`config.mk`:
```
export PLATFORM = ihp-sg13g2
export DESIGN_NAME = warp_scheduler
export DESIGN_NICKNAME = d
export VERILOG_FILES = /design/src/rtl/warp_scheduler.sv
export SDC_FILE = /design/constraint.sdc
export NUM_CORES = 1
export LEC_CHECK = 0
export BUFFER_PORTS_ARGS = -buffer_cell sg13g2_buf_2
export CAP_MARGIN = 20
export CORE_ASPECT_RATIO = 0.9
export CORE_MARGIN = 24
export CORE_UTILIZATION = 50
export CTS_BUF_LIST = sg13g2_buf_8
export DETAILED_ROUTE_END_ITERATION = 10
export PLACE_DENSITY_LB_ADDON = 0.25
export SLEW_MARGIN = 20
export SYNTH_ARGS = -nofsm -noshare
export SYNTH_HDL_FRONTEND = slang
export SYNTH_SLANG_ARGS = --single-unit
```
`constraint.sdc`:
```
create_clock -name clk -period 1.5 [get_ports clk]
set_input_delay 0.15 -clock clk [delete_from_list [all_inputs] [get_ports clk]]
set_output_delay 0.15 -clock clk [all_outputs]
set_load 0.005 [all_outputs]
```
`src/rtl/warp_scheduler.sv`:
```
// Frame-level warp dispatcher: issues warp IDs 0..NUM_WARPS-1 round-robin to idle units,
// tracks per-unit busy state from done pulses and pulses frame_done when the frame drains.
module warp_scheduler #(
  parameter int unsigned NUM_UNITS     = 4,
  parameter int unsigned NUM_WARPS     = 16,
  parameter int unsigned WARP_ID_WIDTH = 8,
  parameter int unsigned CNT_WIDTH     = $clog2(NUM_WARPS + 1)
) (
  input  logic                                      clk,
  input  logic                                      rst,
  input  logic                                      frame_start,
  input  logic                                      pause,
  input  logic [NUM_UNITS-1:0]                      unit_done,
  output logic [NUM_UNITS-1:0]                      unit_enable,
  output logic [NUM_UNITS-1:0][WARP_ID_WIDTH-1:0]   unit_warp_id,
  output logic [NUM_UNITS-1:0]                      unit_warp_valid,
  output logic                                      frame_busy,
  output logic                                      frame_done
);

  localparam int unsigned PtrWidth = (NUM_UNITS > 1) ? $clog2(NUM_UNITS) : 1;
  localparam logic [CNT_WIDTH-1:0] WarpsTotal = CNT_WIDTH'(NUM_WARPS);

  typedef enum logic [1:0] {
    StIdle,
    StDispatch,
    StDrain,
    StDone
  } state_e;

  state_e                                  state_q, state_d;
  logic [CNT_WIDTH-1:0]                    issued_q, issued_d;
  logic [CNT_WIDTH-1:0]                    done_q, done_d;
  logic [PtrWidth-1:0]                     rr_q, rr_d;
  logic [NUM_UNITS-1:0]                    busy_q, busy_d;
  logic [NUM_UNITS-1:0]                    valid_q, valid_d;
  logic [NUM_UNITS-1:0][WARP_ID_WIDTH-1:0] warp_id_q, warp_id_d;
  logic                                    frame_busy_q, frame_busy_d;
  logic                                    frame_done_q, frame_done_d;

  logic [NUM_UNITS-1:0] accepted;
  logic [CNT_WIDTH-1:0] accepted_cnt;
  logic                 grant_found;
  logic [PtrWidth-1:0]  grant_idx;
  logic                 can_issue;

  // Only a done on a busy unit counts; a done on an idle unit is dropped.
  assign accepted = unit_done & busy_q;

  always_comb begin
    accepted_cnt = '0;
    for (int unsigned i = 0; i < NUM_UNITS; i++) begin
      if (accepted[i]) begin
        accepted_cnt = accepted_cnt + CNT_WIDTH'(1);
      end
    end
  end

  // First idle unit scanning from rr_q; eligibility uses the registered busy vector so a
  // unit finishing this cycle cannot be reissued until the next one.
  always_comb begin
    int unsigned idx;
    idx         = 0;
    grant_found = 1'b0;
    grant_idx   = '0;
    for (int unsigned off = 0; off < NUM_UNITS; off++) begin
      idx = (32'(rr_q) + off) % NUM_UNITS;
      if (!grant_found && !busy_q[idx]) begin
        grant_found = 1'b1;
        grant_idx   = PtrWidth'(idx);
      end
    end
  end

  assign can_issue = (state_q == StDispatch) && !pause && (issued_q < WarpsTotal) && grant_found;

  always_comb begin
    state_d   = state_q;
    issued_d  = issued_q;
    done_d    = done_q + accepted_cnt;
    rr_d      = rr_q;
    busy_d    = busy_q & ~accepted;
    valid_d   = '0;
    warp_id_d = warp_id_q;

    case (state_q)
      StIdle: begin
        if (frame_start) begin
          state_d  = StDispatch;
          issued_d = '0;
          done_d   = '0;
          rr_d     = '0;
        end
      end
      StDispatch: begin
        if (can_issue) begin
          warp_id_d[grant_idx] = WARP_ID_WIDTH'(issued_q);
          valid_d[grant_idx]   = 1'b1;
          busy_d[grant_idx]    = 1'b1;
          issued_d             = issued_q + CNT_WIDTH'(1);
          rr_d = (32'(grant_idx) == NUM_UNITS - 1) ? '0 : grant_idx + 1'b1;
        end
        if (issued_d == WarpsTotal) begin
          state_d = StDrain;
        end
      end
      StDrain: begin
        if (done_q == WarpsTotal) begin
          state_d = StDone;
        end
      end
      StDone: begin
        state_d = StIdle;
      end
      default: begin
        state_d = StIdle;
      end
    endcase

    frame_busy_d = (state_d == StDispatch) || (state_d == StDrain);
    frame_done_d = (state_d == StDone);
  end

  always_ff @(posedge clk) begin
    if (rst) begin
      state_q      <= StIdle;
      issued_q     <= '0;
      done_q       <= '0;
      rr_q         <= '0;
      busy_q       <= '0;
      valid_q      <= '0;
      warp_id_q    <= '0;
      frame_busy_q <= 1'b0;
      frame_done_q <= 1'b0;
    end else begin
      state_q      <= state_d;
      issued_q     <= issued_d;
      done_q       <= done_d;
      rr_q         <= rr_d;
      busy_q       <= busy_d;
      valid_q      <= valid_d;
      warp_id_q    <= warp_id_d;
      frame_busy_q <= frame_busy_d;
      frame_done_q <= frame_done_d;
    end
  end

  assign unit_enable     = busy_q;
  assign unit_warp_id    = warp_id_q;
  assign unit_warp_valid = valid_q;
  assign frame_busy      = frame_busy_q;
  assign frame_done      = frame_done_q;

endmodule

```
Word level (Yosys, flattened, before mapping)
Cells that the tools add are included.
{"block": "word_totals", "elab_cells": 106, "mem_count": 0, "inputBits": 8, "latchBits": 0, "mem_bits_rw": 0, "out_inout_bits": 42, "mem_bits_ro": 0, "register_bits": 56}
{"block": "classes", "n_addsub": 9, "mux": 41, "shifts": 0, "bitwise": 6, "magnitude_cmp": 7, "n_reduce_logical": 20, "n_div": 0, "mul": 0, "eq_ne": 11}
{"op": "5-bit 2-to-1 mux", "count": 8}
{"op": "32-bit bitwise mux", "count": 1}
{"op": "5-bit by 1-bit adder with 5-bit output (second input constant)", "count": 4}
{"op": "2-bit 2-to-1 mux", "count": 10}
{"op": "8-bit demux with 2-bit select", "count": 1}
{"op": "2-bit by 3-bit < comparator with 1-bit output (second input constant)", "count": 5}
{"op": "2-bit equality test (second input constant)", "count": 5}
{"op": "5-bit equality test (second input constant)", "count": 2}
{"op": "1-bit 2-to-1 mux", "count": 10}
{"op": "5-bit one-hot mux with 2 select lines", "count": 1}
{"op": "4-bit bitwise AND", "count": 2}
{"op": "1-bit binary-select mux with 2-bit select", "count": 4}
{"op": "4-bit 2-to-1 mux", "count": 2}
{"op": "8-bit 2-to-1 mux", "count": 1}
{"op": "2-bit one-hot mux with 4 select lines", "count": 1}
{"op": "1-bit logical AND", "count": 7}
{"op": "1-bit zero test", "count": 6}
{"op": "5-bit adder", "count": 1}
{"op": "5-bit < comparator (second input constant)", "count": 1}
{"op": "2-bit by 1-bit adder with 2-bit output (second input constant)", "count": 2}
{"op": "2-bit adder (second input constant)", "count": 2}
{"op": "2-bit by 1-bit equality test with 1-bit output (second input constant)", "count": 2}
{"op": "2-bit != test (second input constant)", "count": 2}
{"op": "4-bit inverter", "count": 1}
{"op": "11 further kinds", "count": 13}

Depth between registers and ports, before layout
Gate-level depths: netlist (run 1).
{"block": "depth", "ltp_word": 20, "depth_mapped": 8, "ltp_nobuf": 6}

Worst setup path after synthesis (run 1)
OpenSTA, ideal clock, no wires.
{"block": "synth_timing", "path_kind": "register to register", "startpoint": "register busy_q[0] (netlist: unit_enable[0])", "endpoint": "register done_q[3]", "slack_ns": 0.256, "t_arrival_ns": 1.119, "path_buffers": 1, "stages_incl_launch_ff": 8, "setup_time_ns": 0.125, "required_time_ns": 1.375, "period_less_slack_ns": 1.244, "path_cell_list": "dfrbpq_1 and2_1 buf_2 xnor2_1 mux2_1 a221oi_1 or3_1 a21oi_1"}
{"block": "synth_via", "elab_chain_len": 11}
{"item": "start, declared", "line_no": "35", "source": "logic [NUM_UNITS-1:0] busy_q, busy_d;"}
{"item": "start signal, assigned", "line_no": "140", "source": "busy_q <= busy_d;"}
{"item": "4-bit bitwise AND *", "line_no": "48", "source": "assign accepted = unit_done & busy_q;"}
{"item": "1-bit 2-to-1 mux *", "line_no": "53", "source": "if (accepted[i]) begin"}
{"item": "5-bit by 1-bit adder with 5-bit output", "line_no": "54", "source": "accepted_cnt = accepted_cnt + CNT_WIDTH'(1);"}
{"item": "5-bit 2-to-1 mux *", "line_no": "53"}
{"item": "5-bit by 1-bit adder with 5-bit output", "line_no": "54"}
{"item": "5-bit 2-to-1 mux *", "line_no": "53"}
{"item": "5-bit by 1-bit adder with 5-bit output", "line_no": "54"}
{"item": "5-bit 2-to-1 mux *", "line_no": "53"}
{"item": "5-bit adder *", "line_no": "80", "source": "done_d = done_q + accepted_cnt;"}
{"item": "5-bit 2-to-1 mux", "line_no": "88", "source": "if (frame_start) begin"}
{"item": "5-bit 2-to-1 mux *", "line_no": "86", "source": "case (state_q)"}
{"item": "end signal, assigned", "line_no": "138", "source": "done_q <= done_d;"}
{"item": "end, declared", "line_no": "33", "source": "logic [CNT_WIDTH-1:0] done_q, done_d;"}
Every way passes the cells marked *; elsewhere a longest branch is shown, timed or not.
A chain may end at the register's enable or synchronous reset.

Worst setup path in the final report (run 1)
{"block": "layout_timing", "startpoint": "register busy_q[0] (netlist: unit_enable[0])", "endpoint": "register done_q[4]"}
The elaborated chain is that of the path after synthesis.

==> results of run 1 <==
==> worst max-delay path: cells and delay by family (launching register included) <==
kind / cells / cell delay [ns]
flip-flops: 1 / 0.25
multiplexers: 2 / 0.38
XOR/XNOR: 1 / 0.24
AND/OR/NAND/NOR: 1 / 0.19
AO/OA/AOI/OAI: 2 / 0.23
==> metal layers <==
| metal | up-vias | GRT usage, % | wire [um] |
|---|---|---|---|
| Metal2 | 815 | 12.99 | 3953 |
| Metal3 | 37 | 8.985 | 3450 |
| Metal4 | 0 | 0.1199 | 184 |
| Metal1 | 1058 | - | - |
| Metal5 | - | 0 | 0 |
==> layout make-up <==
| type | count | share of cell area (%) |
|---|---|---|
| inverters | 7 | 0.7371 |
| clock inverters | 4 | 0.4212 |
| repair buffers | 57 | 9.372 |
| multi-input cells | 186 | 35.80 |
| clock buffers | 9 | 4.107 |
| tie cells | 56 | 7.862 |
| flip-flops and latches | 44 | 41.70 |
==> kinds of logic after synthesis <==
family	after synthesis	share of synthesized area, %
and+or+nand+nor	117	24.00
AOI/OAI and AO/OA	49	11.47
DFF	44	50.47
buffers and inverters	35	5.990
muxes	11	4.673
xor gates and xnor gates	9	3.059
other	2	0.3399
==> registers in the layout (all words and copies together), names as in the netlist <==
signal           count
unit_warp_id        20
done_q               5
issued_q             5
unit_enable          4
unit_warp_valid      4
rr_q                 2
state_q              2
frame_busy           1
frame_done           1
==> worst min-delay path by stage <==
stage | cells after the start | end
finish | 2 | issued_q[3]
global route | 2 | issued_q[4]
CTS | 2 | issued_q[3]
detailed placement | 2 | unit_warp_id[4]
global placement | 2 | unit_warp_id[4]
floorplan | 2 | unit_warp_id[12]
==> synth_stat cells, drive strengths merged, types with 7 or more instances <==
library cell,number
xnor2,8
o21ai,12
inv,7
and2,11
nand2b,17
a21oi,26
nor2b,15
nand3,9
nor2,22
nand2,22
dfrbpq,44
buf,28
mux2,11
==> per-stage QoR <==
stage	hold slack, ns	setup WS, ns
after floorplan	0.2622	0.2558
after global placement	0.2639	0.1584
after detailed placement	0.2672	0.06977
after CTS	0.1478	0.06389
after global routing	0.1521	-0.009436
final	0.1511	0.09141
==> power groups by stage <==
stage | logic (W) | clock network [W] | registers, W
3_3_place_gp | 0.000102 | 0 | 0.00162
6_report | 0.000106 | 0.000740 | 0.00161
3_5_place_dp | 0.000103 | 0 | 0.00162
4_1_cts | 0.000103 | 0.000759 | 0.00161
2_1_floorplan | 0.0000821 | 0 | 0.00162
5_1_grt | 0.000121 | 0.000800 | 0.00161
==> results.md, run 1 <==
- The maximum level of the CTS H-tree is 3.
- The number of hold-slack violations in the final timing report came to 0.
- The sequential cells in the finished layout cover a total of 2156 um2.
- Summing the sequential cell areas from Yosys gives 50.47% of the chip area.
- Counting stages on the worst path, the most repeated cell is mux2_1.
- After synthesis, the cell types taking the most area are dfrbpq_1 (50%), a21oi_1 (5.5%), mux2_1 (4.7%), buf_1 (3.9%), nand2_1 (3.7%).
- The reg2reg setup slack is 0.09 ns.
- The share of final-layout standard cells stronger than drive strength 1 is 13.77%.
- The top flip-flop cell by instance count after synthesis is dfrbpq_1.
- The growth of design area from synthesis to finish is 21.03%.
- The logic depth of the worst register-to-register path is 6.
- The worst setup path category is flop to flop.
- The clock tree root buffer cell is buf_8.
- Summing all multi-input logic gate instances after layout gives 1851 um2.
- The final wirelength is 7588 um.
- The via count of the first global-routing pass is 1972.
- The number of antenna violations at the first check in global routing is 0.
- The relative max-transition margin is 89.02%.
- The routability congestion estimate is 0.5018.
- Summed over all cells, the static leakage comes to 207.0 nW.
- The pre-antenna-repair detailed-routing pass consisted of 4 iterations.
- The total global routing track utilization is 5.390%.
- The reg-to-reg endpoint is done_q[4].
- After synthesis, the netlist uses 30 different library cells.
- Counting the buffers created by CTS gives 9.
- The pin count of the biggest net entering global routing is 9.
- The violation count after the first detailed-routing iteration is 92.
- In the routed layout, each cell is associated on average with a via count of 5.262.
- The portion of synthesized cell area occupied by the leading cell type is 50.47%.
- In this run the post-CTS setup repair buffer count came out at 0.
- The final count of pins violating max slew is 0.
- The mapped netlist covers 4271 um2.
- The type of the worst min-delay path is input port to flop.
- At the end of the flow, the number of nets in the layout was 369.
- Internal power comes to 0.002091 W.
- Excluding fillers, the count of instances in the completed layout stands at 363.
- In the layout the commonest cells are dfrbpq_1 (44), tiehi (44), buf_2 (39), a21oi_1 (25).
- The final critical delay including setup and external delays is 1.409 ns.
- The run finished with clean final reports.
- The total overflow left after global routing is 0.
- The total die area is 19730 um2.
- In the synthesized netlist, the number of instances is 267.
- STA puts the critical path data arrival time at 1.46 ns.
- In this run the power density over the cells is 475.1 nW/um2.
- Power comes to 0.002456 W.
- Of the total power, the share spent switching nets is 14.84%.
- The type of destination of the critical path is a flop.
- The effective utilization at floorplan is 52.97%.
- The maximum clock path buffer count is 2.
- In this run the vertical extent of the chip is 135.7 um.
- The average instance in the mapped netlist occupies 16.00 um2.
- TritonCTS built the clock tree.
- In this run the remaining antenna-violating nets after routing total 0.
- For this run, the number of Yosys warnings is 1.
- The final cell utilization of the core is 64.11%.
- The largest area contributor in the synthesized netlist is dfrbpq_1.
- At the later pin of the worst-skew pair, clock insertion delay measures 0.17 ns.
- The number of antenna diodes in the final layout is 0.
- The number of I/O port buffers is 37.
- Summed over all nets, the switching power comes to 0.0003644 W.
- The critical path goes through and2_1 > xnor2_1 > mux2_1 > a21oi_1 > o21ai_1 > mux2_1.
- The max-fanout violation count is 0.
- The clock network accounts for 30.1% of the total power.
- After layout, the worst path uses 93.91% of the clock period.
- The flow inserted 0 tap cells.
- The chip width is 145.4 um.
- The core area is 8063 um2.
- Tracing the worst setup path back leads to its startpoint at unit_enable[0].
- Clock skew on the completed layout was measured at 0.004039 ns.
- The required arrival time at the worst endpoint is 1.55 ns.
- In this run the critical register-to-register path is launched from unit_enable[0].
- Derived from the worst setup path, the maximum achievable clock frequency is 709.9 MHz.
- The post-CTS resize count is 0.
- The first-pass GRT wire length is 12000 um.
- The routed layout has 1910 vias.
- Buffers inserted to repair hold after CTS numbered 0.
- The fraction of power consumed by sequential logic is 65.5%.
- The maximum vdd drop is 0.003667 V.
- The critical path startpoint category is a flop.
- The sum of net half-perimeters after detailed placement is 6078 um.
- Along the worst path, the maximum fanout reaches 8.
- The start point of the worst hold path is rst.
- The standard cell area after detailed placement is 4926 um2.
- After floorplanning, the core was divided into 22 placement rows.
- Setup violations remaining at the end of the flow were counted as 0.
- The area of all placed cells without fillers is 5169 um2.
- For this run, the slowest stage of the critical path takes 0.25 ns.
- The pin slew with the least headroom to its limit is 0.2754 ns.
- The clock net in this run drives a total of 44 sinks.
- The filler cell count in the final layout is 412.
- The routed length per placed instance is 20.90 um.
- After routing, the total negative slack on setup checks comes to 0 ns.
- The number of violations of the max-capacitance limit is 0.
- The count of unresolved DRC violations after routing is 0.
- The number of synthesized register bits is 44.
- The logic gate share of total power is 4.3%.
- The cell with the biggest individual delay on the critical path is dfrbpq_1.
- The number of cells after detailed placement is 350.
- 50 I/O pins were placed.
- The clock slew at the register clock pins of the worst setup and hold paths is 0.03 ns.
- The critical path ends at done_q[4].
Note: power is estimated with default switching activity, not from simulation.
==> inputs of run 2 (changes only) <==
--- a/config.mk
+++ b/config.mk
@@ -9,7 +9,7 @@
 export CAP_MARGIN = 20
 export CORE_ASPECT_RATIO = 0.9
 export CORE_MARGIN = 24
-export CORE_UTILIZATION = 50
+export CORE_UTILIZATION = 57
 export CTS_BUF_LIST = sg13g2_buf_8
 export DETAILED_ROUTE_END_ITERATION = 10
 export PLACE_DENSITY_LB_ADDON = 0.25
==> run 2 against run 1 <==
Against the previous run: cell count is 0.28% lower; non-clock buffer count shrank 1; clock skew is essentially flat; sequential cell count stayed put; wire length grew 1.6%; power grew 0.37%; via count down 0.52%; critical path type unchanged; combinational power about the same; utilization up 7.2 points; critical path depth did not move; first-iteration DRC count decreased by 27%; count of clock-buffer cells in the layout stayed put.
==> results.md, run 2 (synthesized netlist as in run 1, its figures left out) <==
- Outcome: finished, final reports clean (unchanged).
- The filler cell count in the final layout came to 372 (was 412).
- The effective utilization at floorplan is 59.00% (was 52.97%).
- The detailed-router iteration count before antenna repair is 4 (unchanged).
- The TritonCTS sink count is 44 (unchanged).
- The clock slew at the register clock pins of the worst setup and hold paths is 0.03 ns (about the same).
- The number of hold-slack violations in the final timing report came to 0 (unchanged).
- The final critical delay including setup and external delays is 1.441 ns (was 1.409 ns).
- The final count of pins violating max slew came to 0 (unchanged).
- The clock tree skew after final layout is 0.003860 ns (was 0.004039 ns).
- The worst setup path category is flop to flop (unchanged).
- The first-pass GRT wire length came to 12150 um (was 12000 um).
- The tapcell count is 0 (unchanged).
- The buffers plus inverters on the worst setup path is 0 (unchanged).
- The number of I/O port buffers came to 37 (unchanged).
- The maximum level of the CTS H-tree was 3 (unchanged).
- The routability congestion estimate is 0.5086 (was 0.5018).
- The sum of negative setup slack is 0 ns (unchanged).
- The chip width is 139.2 um (was 145.4 um).
- The number of violations of the max-capacitance limit is 0 (unchanged).
- The wire length on Metal2 is 4361 um (was 3953 um).
- The arrival time of data at the critical path endpoint is 1.49 ns (was 1.46 ns).
- The critical path's largest stage delay is 0.26 ns (was 0.25 ns).
- The sum of overflow across all layers after global routing came to 0 (unchanged).
- The placement-stage worst setup slack was 0.09650 ns (was 0.06977 ns).
- The pin slew with the least headroom to its limit was 0.2605 ns (was 0.2754 ns).
- The count of unresolved DRC violations after routing is 0 (unchanged).
- The core area is 7239 um2 (was 8063 um2).
- The number of cells after detailed placement is 349 (was 350).
- The net count of the finished layout was 368 (was 369).
- The total die area is 18120 um2 (was 19730 um2).
- The clock tree from TritonCTS is done (unchanged).
- The pin count of the biggest net entering global routing was 9 (unchanged).
- The minimum hold slack was 0.1406 ns (was 0.1511 ns).
- The violation count after the first detailed-routing iteration is 67 (was 92).
- The worst-case setup margin in the final layout is 0.05919 ns (was 0.09141 ns).
- The maximum vdd drop came to 0.003420 V (was 0.003667 V).
- The total number of vias came to 1900 (was 1910).
- The final cell utilization of the core is 71.28% (was 64.11%).
- The vertical die dimension is 130.1 um (was 135.7 um).
- The wire length on Metal4 is 113 um (was 184 um).
- The routed length per placed instance came to 21.29 um (was 20.90 um).
- The post-CTS repair timing setup buffer count is 0 (unchanged).
- Setup repair after global routing left no endpoint under its margin.
- The number of antenna violations at the first check in global routing is 0 (unchanged).
- The final wirelength is 7708 um (was 7588 um).
- The number of flip-flops under the largest register name is 20 (unchanged).
- The relative max-transition margin came to 89.61% (was 89.02%).
- The top-level port count was 50 (unchanged).
- The ratio of final minimum period to clock period came to 96.05% (was 93.91%).
- Most used cells in the layout excluding fill and tap cells: dfrbpq_1 (44), tiehi (44), buf_2 (38), a21oi_1 (25) (was dfrbpq_1 (44), tiehi (44), buf_2 (39), a21oi_1 (25)).
- The type of the worst min-delay path was input port to flop (unchanged).
- The via count of the first global-routing pass came to 2008 (was 1972).
- The cell with the biggest individual delay on the critical path was dfrbpq_1 (unchanged).
- The routed via count divided by cell count is 5.249 (was 5.262).
- The static leakage is 148.7 nW (was 207.0 nW).
- The maximum fanout encountered on the critical timing path came to 8 (unchanged).
- The sum of net half-perimeters after detailed placement is 6040 um (was 6078 um).
- The share of final-layout standard cells stronger than drive strength 1 is 13.54% (was 13.77%).
- The count of standard-cell rows is 21 (was 22).
- The clock tree root buffer cell is buf_8 (unchanged).
- The maximum clock path buffer count came to 2 (unchanged).
- The max-fanout violation count is 0 (unchanged).
- The reg2reg setup slack came to 0.06 ns (was 0.09 ns).
- The antenna diode instance count is 0 (unchanged).
- The power per cell area is 477.7 nW/um2 (was 475.1 nW/um2).
- The total global routing track utilization is 5.940% (was 5.390%).
- Cell Chain, Critical Path: and2_1 > xnor2_1 > mux2_1 > a221oi_1 > o21ai_1 > a21oi_1 (was and2_1 > xnor2_1 > mux2_1 > a21oi_1 > o21ai_1 > mux2_1).
- The number of buffers added by the clock tree synthesis step came to 9 (unchanged).
- The post-route antenna net violation count is 0 (unchanged).
- The required arrival time at the worst endpoint is 1.55 ns (about the same).
- The growth of design area from synthesis to finish is 20.82% (was 21.03%).
- The critical path startpoint category is a flop (unchanged).
- The latest clock arrival within the worst-skew pair is 0.17 ns (about the same).
- The type of destination of the critical path is a flop (unchanged).
- The timing-limited maximum frequency is 694.1 MHz (was 709.9 MHz).
- The final-report setup violation count was 0 (unchanged).
- The number of standard cells in the layout, taps in and fillers out came to 362 (was 363).
- The family with the most delay on the worst path is compound AO/OA/AOI/OAI gates (was multiplexers).
- The wire length on Metal3 is 3233 um (was 3450 um).
==> run 2: cell types whose count changed in the layout (fill, tap and decap cells not counted), sizes merged <==
| cell | delta |
|---|---|
| buf | -1 |
==> run 2: power breakdown <==
group	switching (W)	internal (W)	total, W
clock network	0.000300	0.000449	0.000749
logic	0.0000668	0.0000404	0.000107
registers	0.00000699	0.00160	0.00161
==> run 2: stage by stage <==
stage          power [W]  cell area [um2]
3_3_place_gp    0.001723             4919
6_report        0.002465             5160
3_5_place_dp    0.001725             4919
4_1_cts         0.002472             5153
2_1_floorplan   0.001703             4663
5_1_grt         0.002532             5160
==> run 2: final cells by class <==
class	instances	area, um2	area share, %
Clock buffer	9	212.3	4.114
Clock inverter	4	21.77	0.4219
Inverter	7	38.10	0.7384
Multi-Input combinational cell	186	1851	35.86
Sequential cell	44	2156	41.77
Tie cell	56	406.4	7.876
Timing Repair Buffer	56	475.4	9.212
==> run 2: worst paths after layout <==
kind                            to  cells after the start             start
setup / recovery         done_q[3]                      6    unit_enable[0]
hold reg to reg   unit_warp_id[12]                      2  unit_warp_id[12]
hold / removal      unit_enable[3]                      2               rst
setup reg to reg         done_q[3]                      6    unit_enable[0]
==> run 2: repair_timing <==
| action | in CTS | in global routing |
|---|---|---|
| hold buffers | 0 | 0 |
| gates resized for setup | 0 | 2 |
| endpoints found under the setup margin | 0 | 7 |
==> run 2: per-layer routing <==
metal | up-vias | track usage (%) | part of all wire (%)
Metal1 | 1053 | - | -
Metal5 | - | 0 | 0
Metal2 | 830 | 15.17 | 57
Metal4 | 0 | 0 | 1.5
Metal3 | 17 | 9.242 | 42
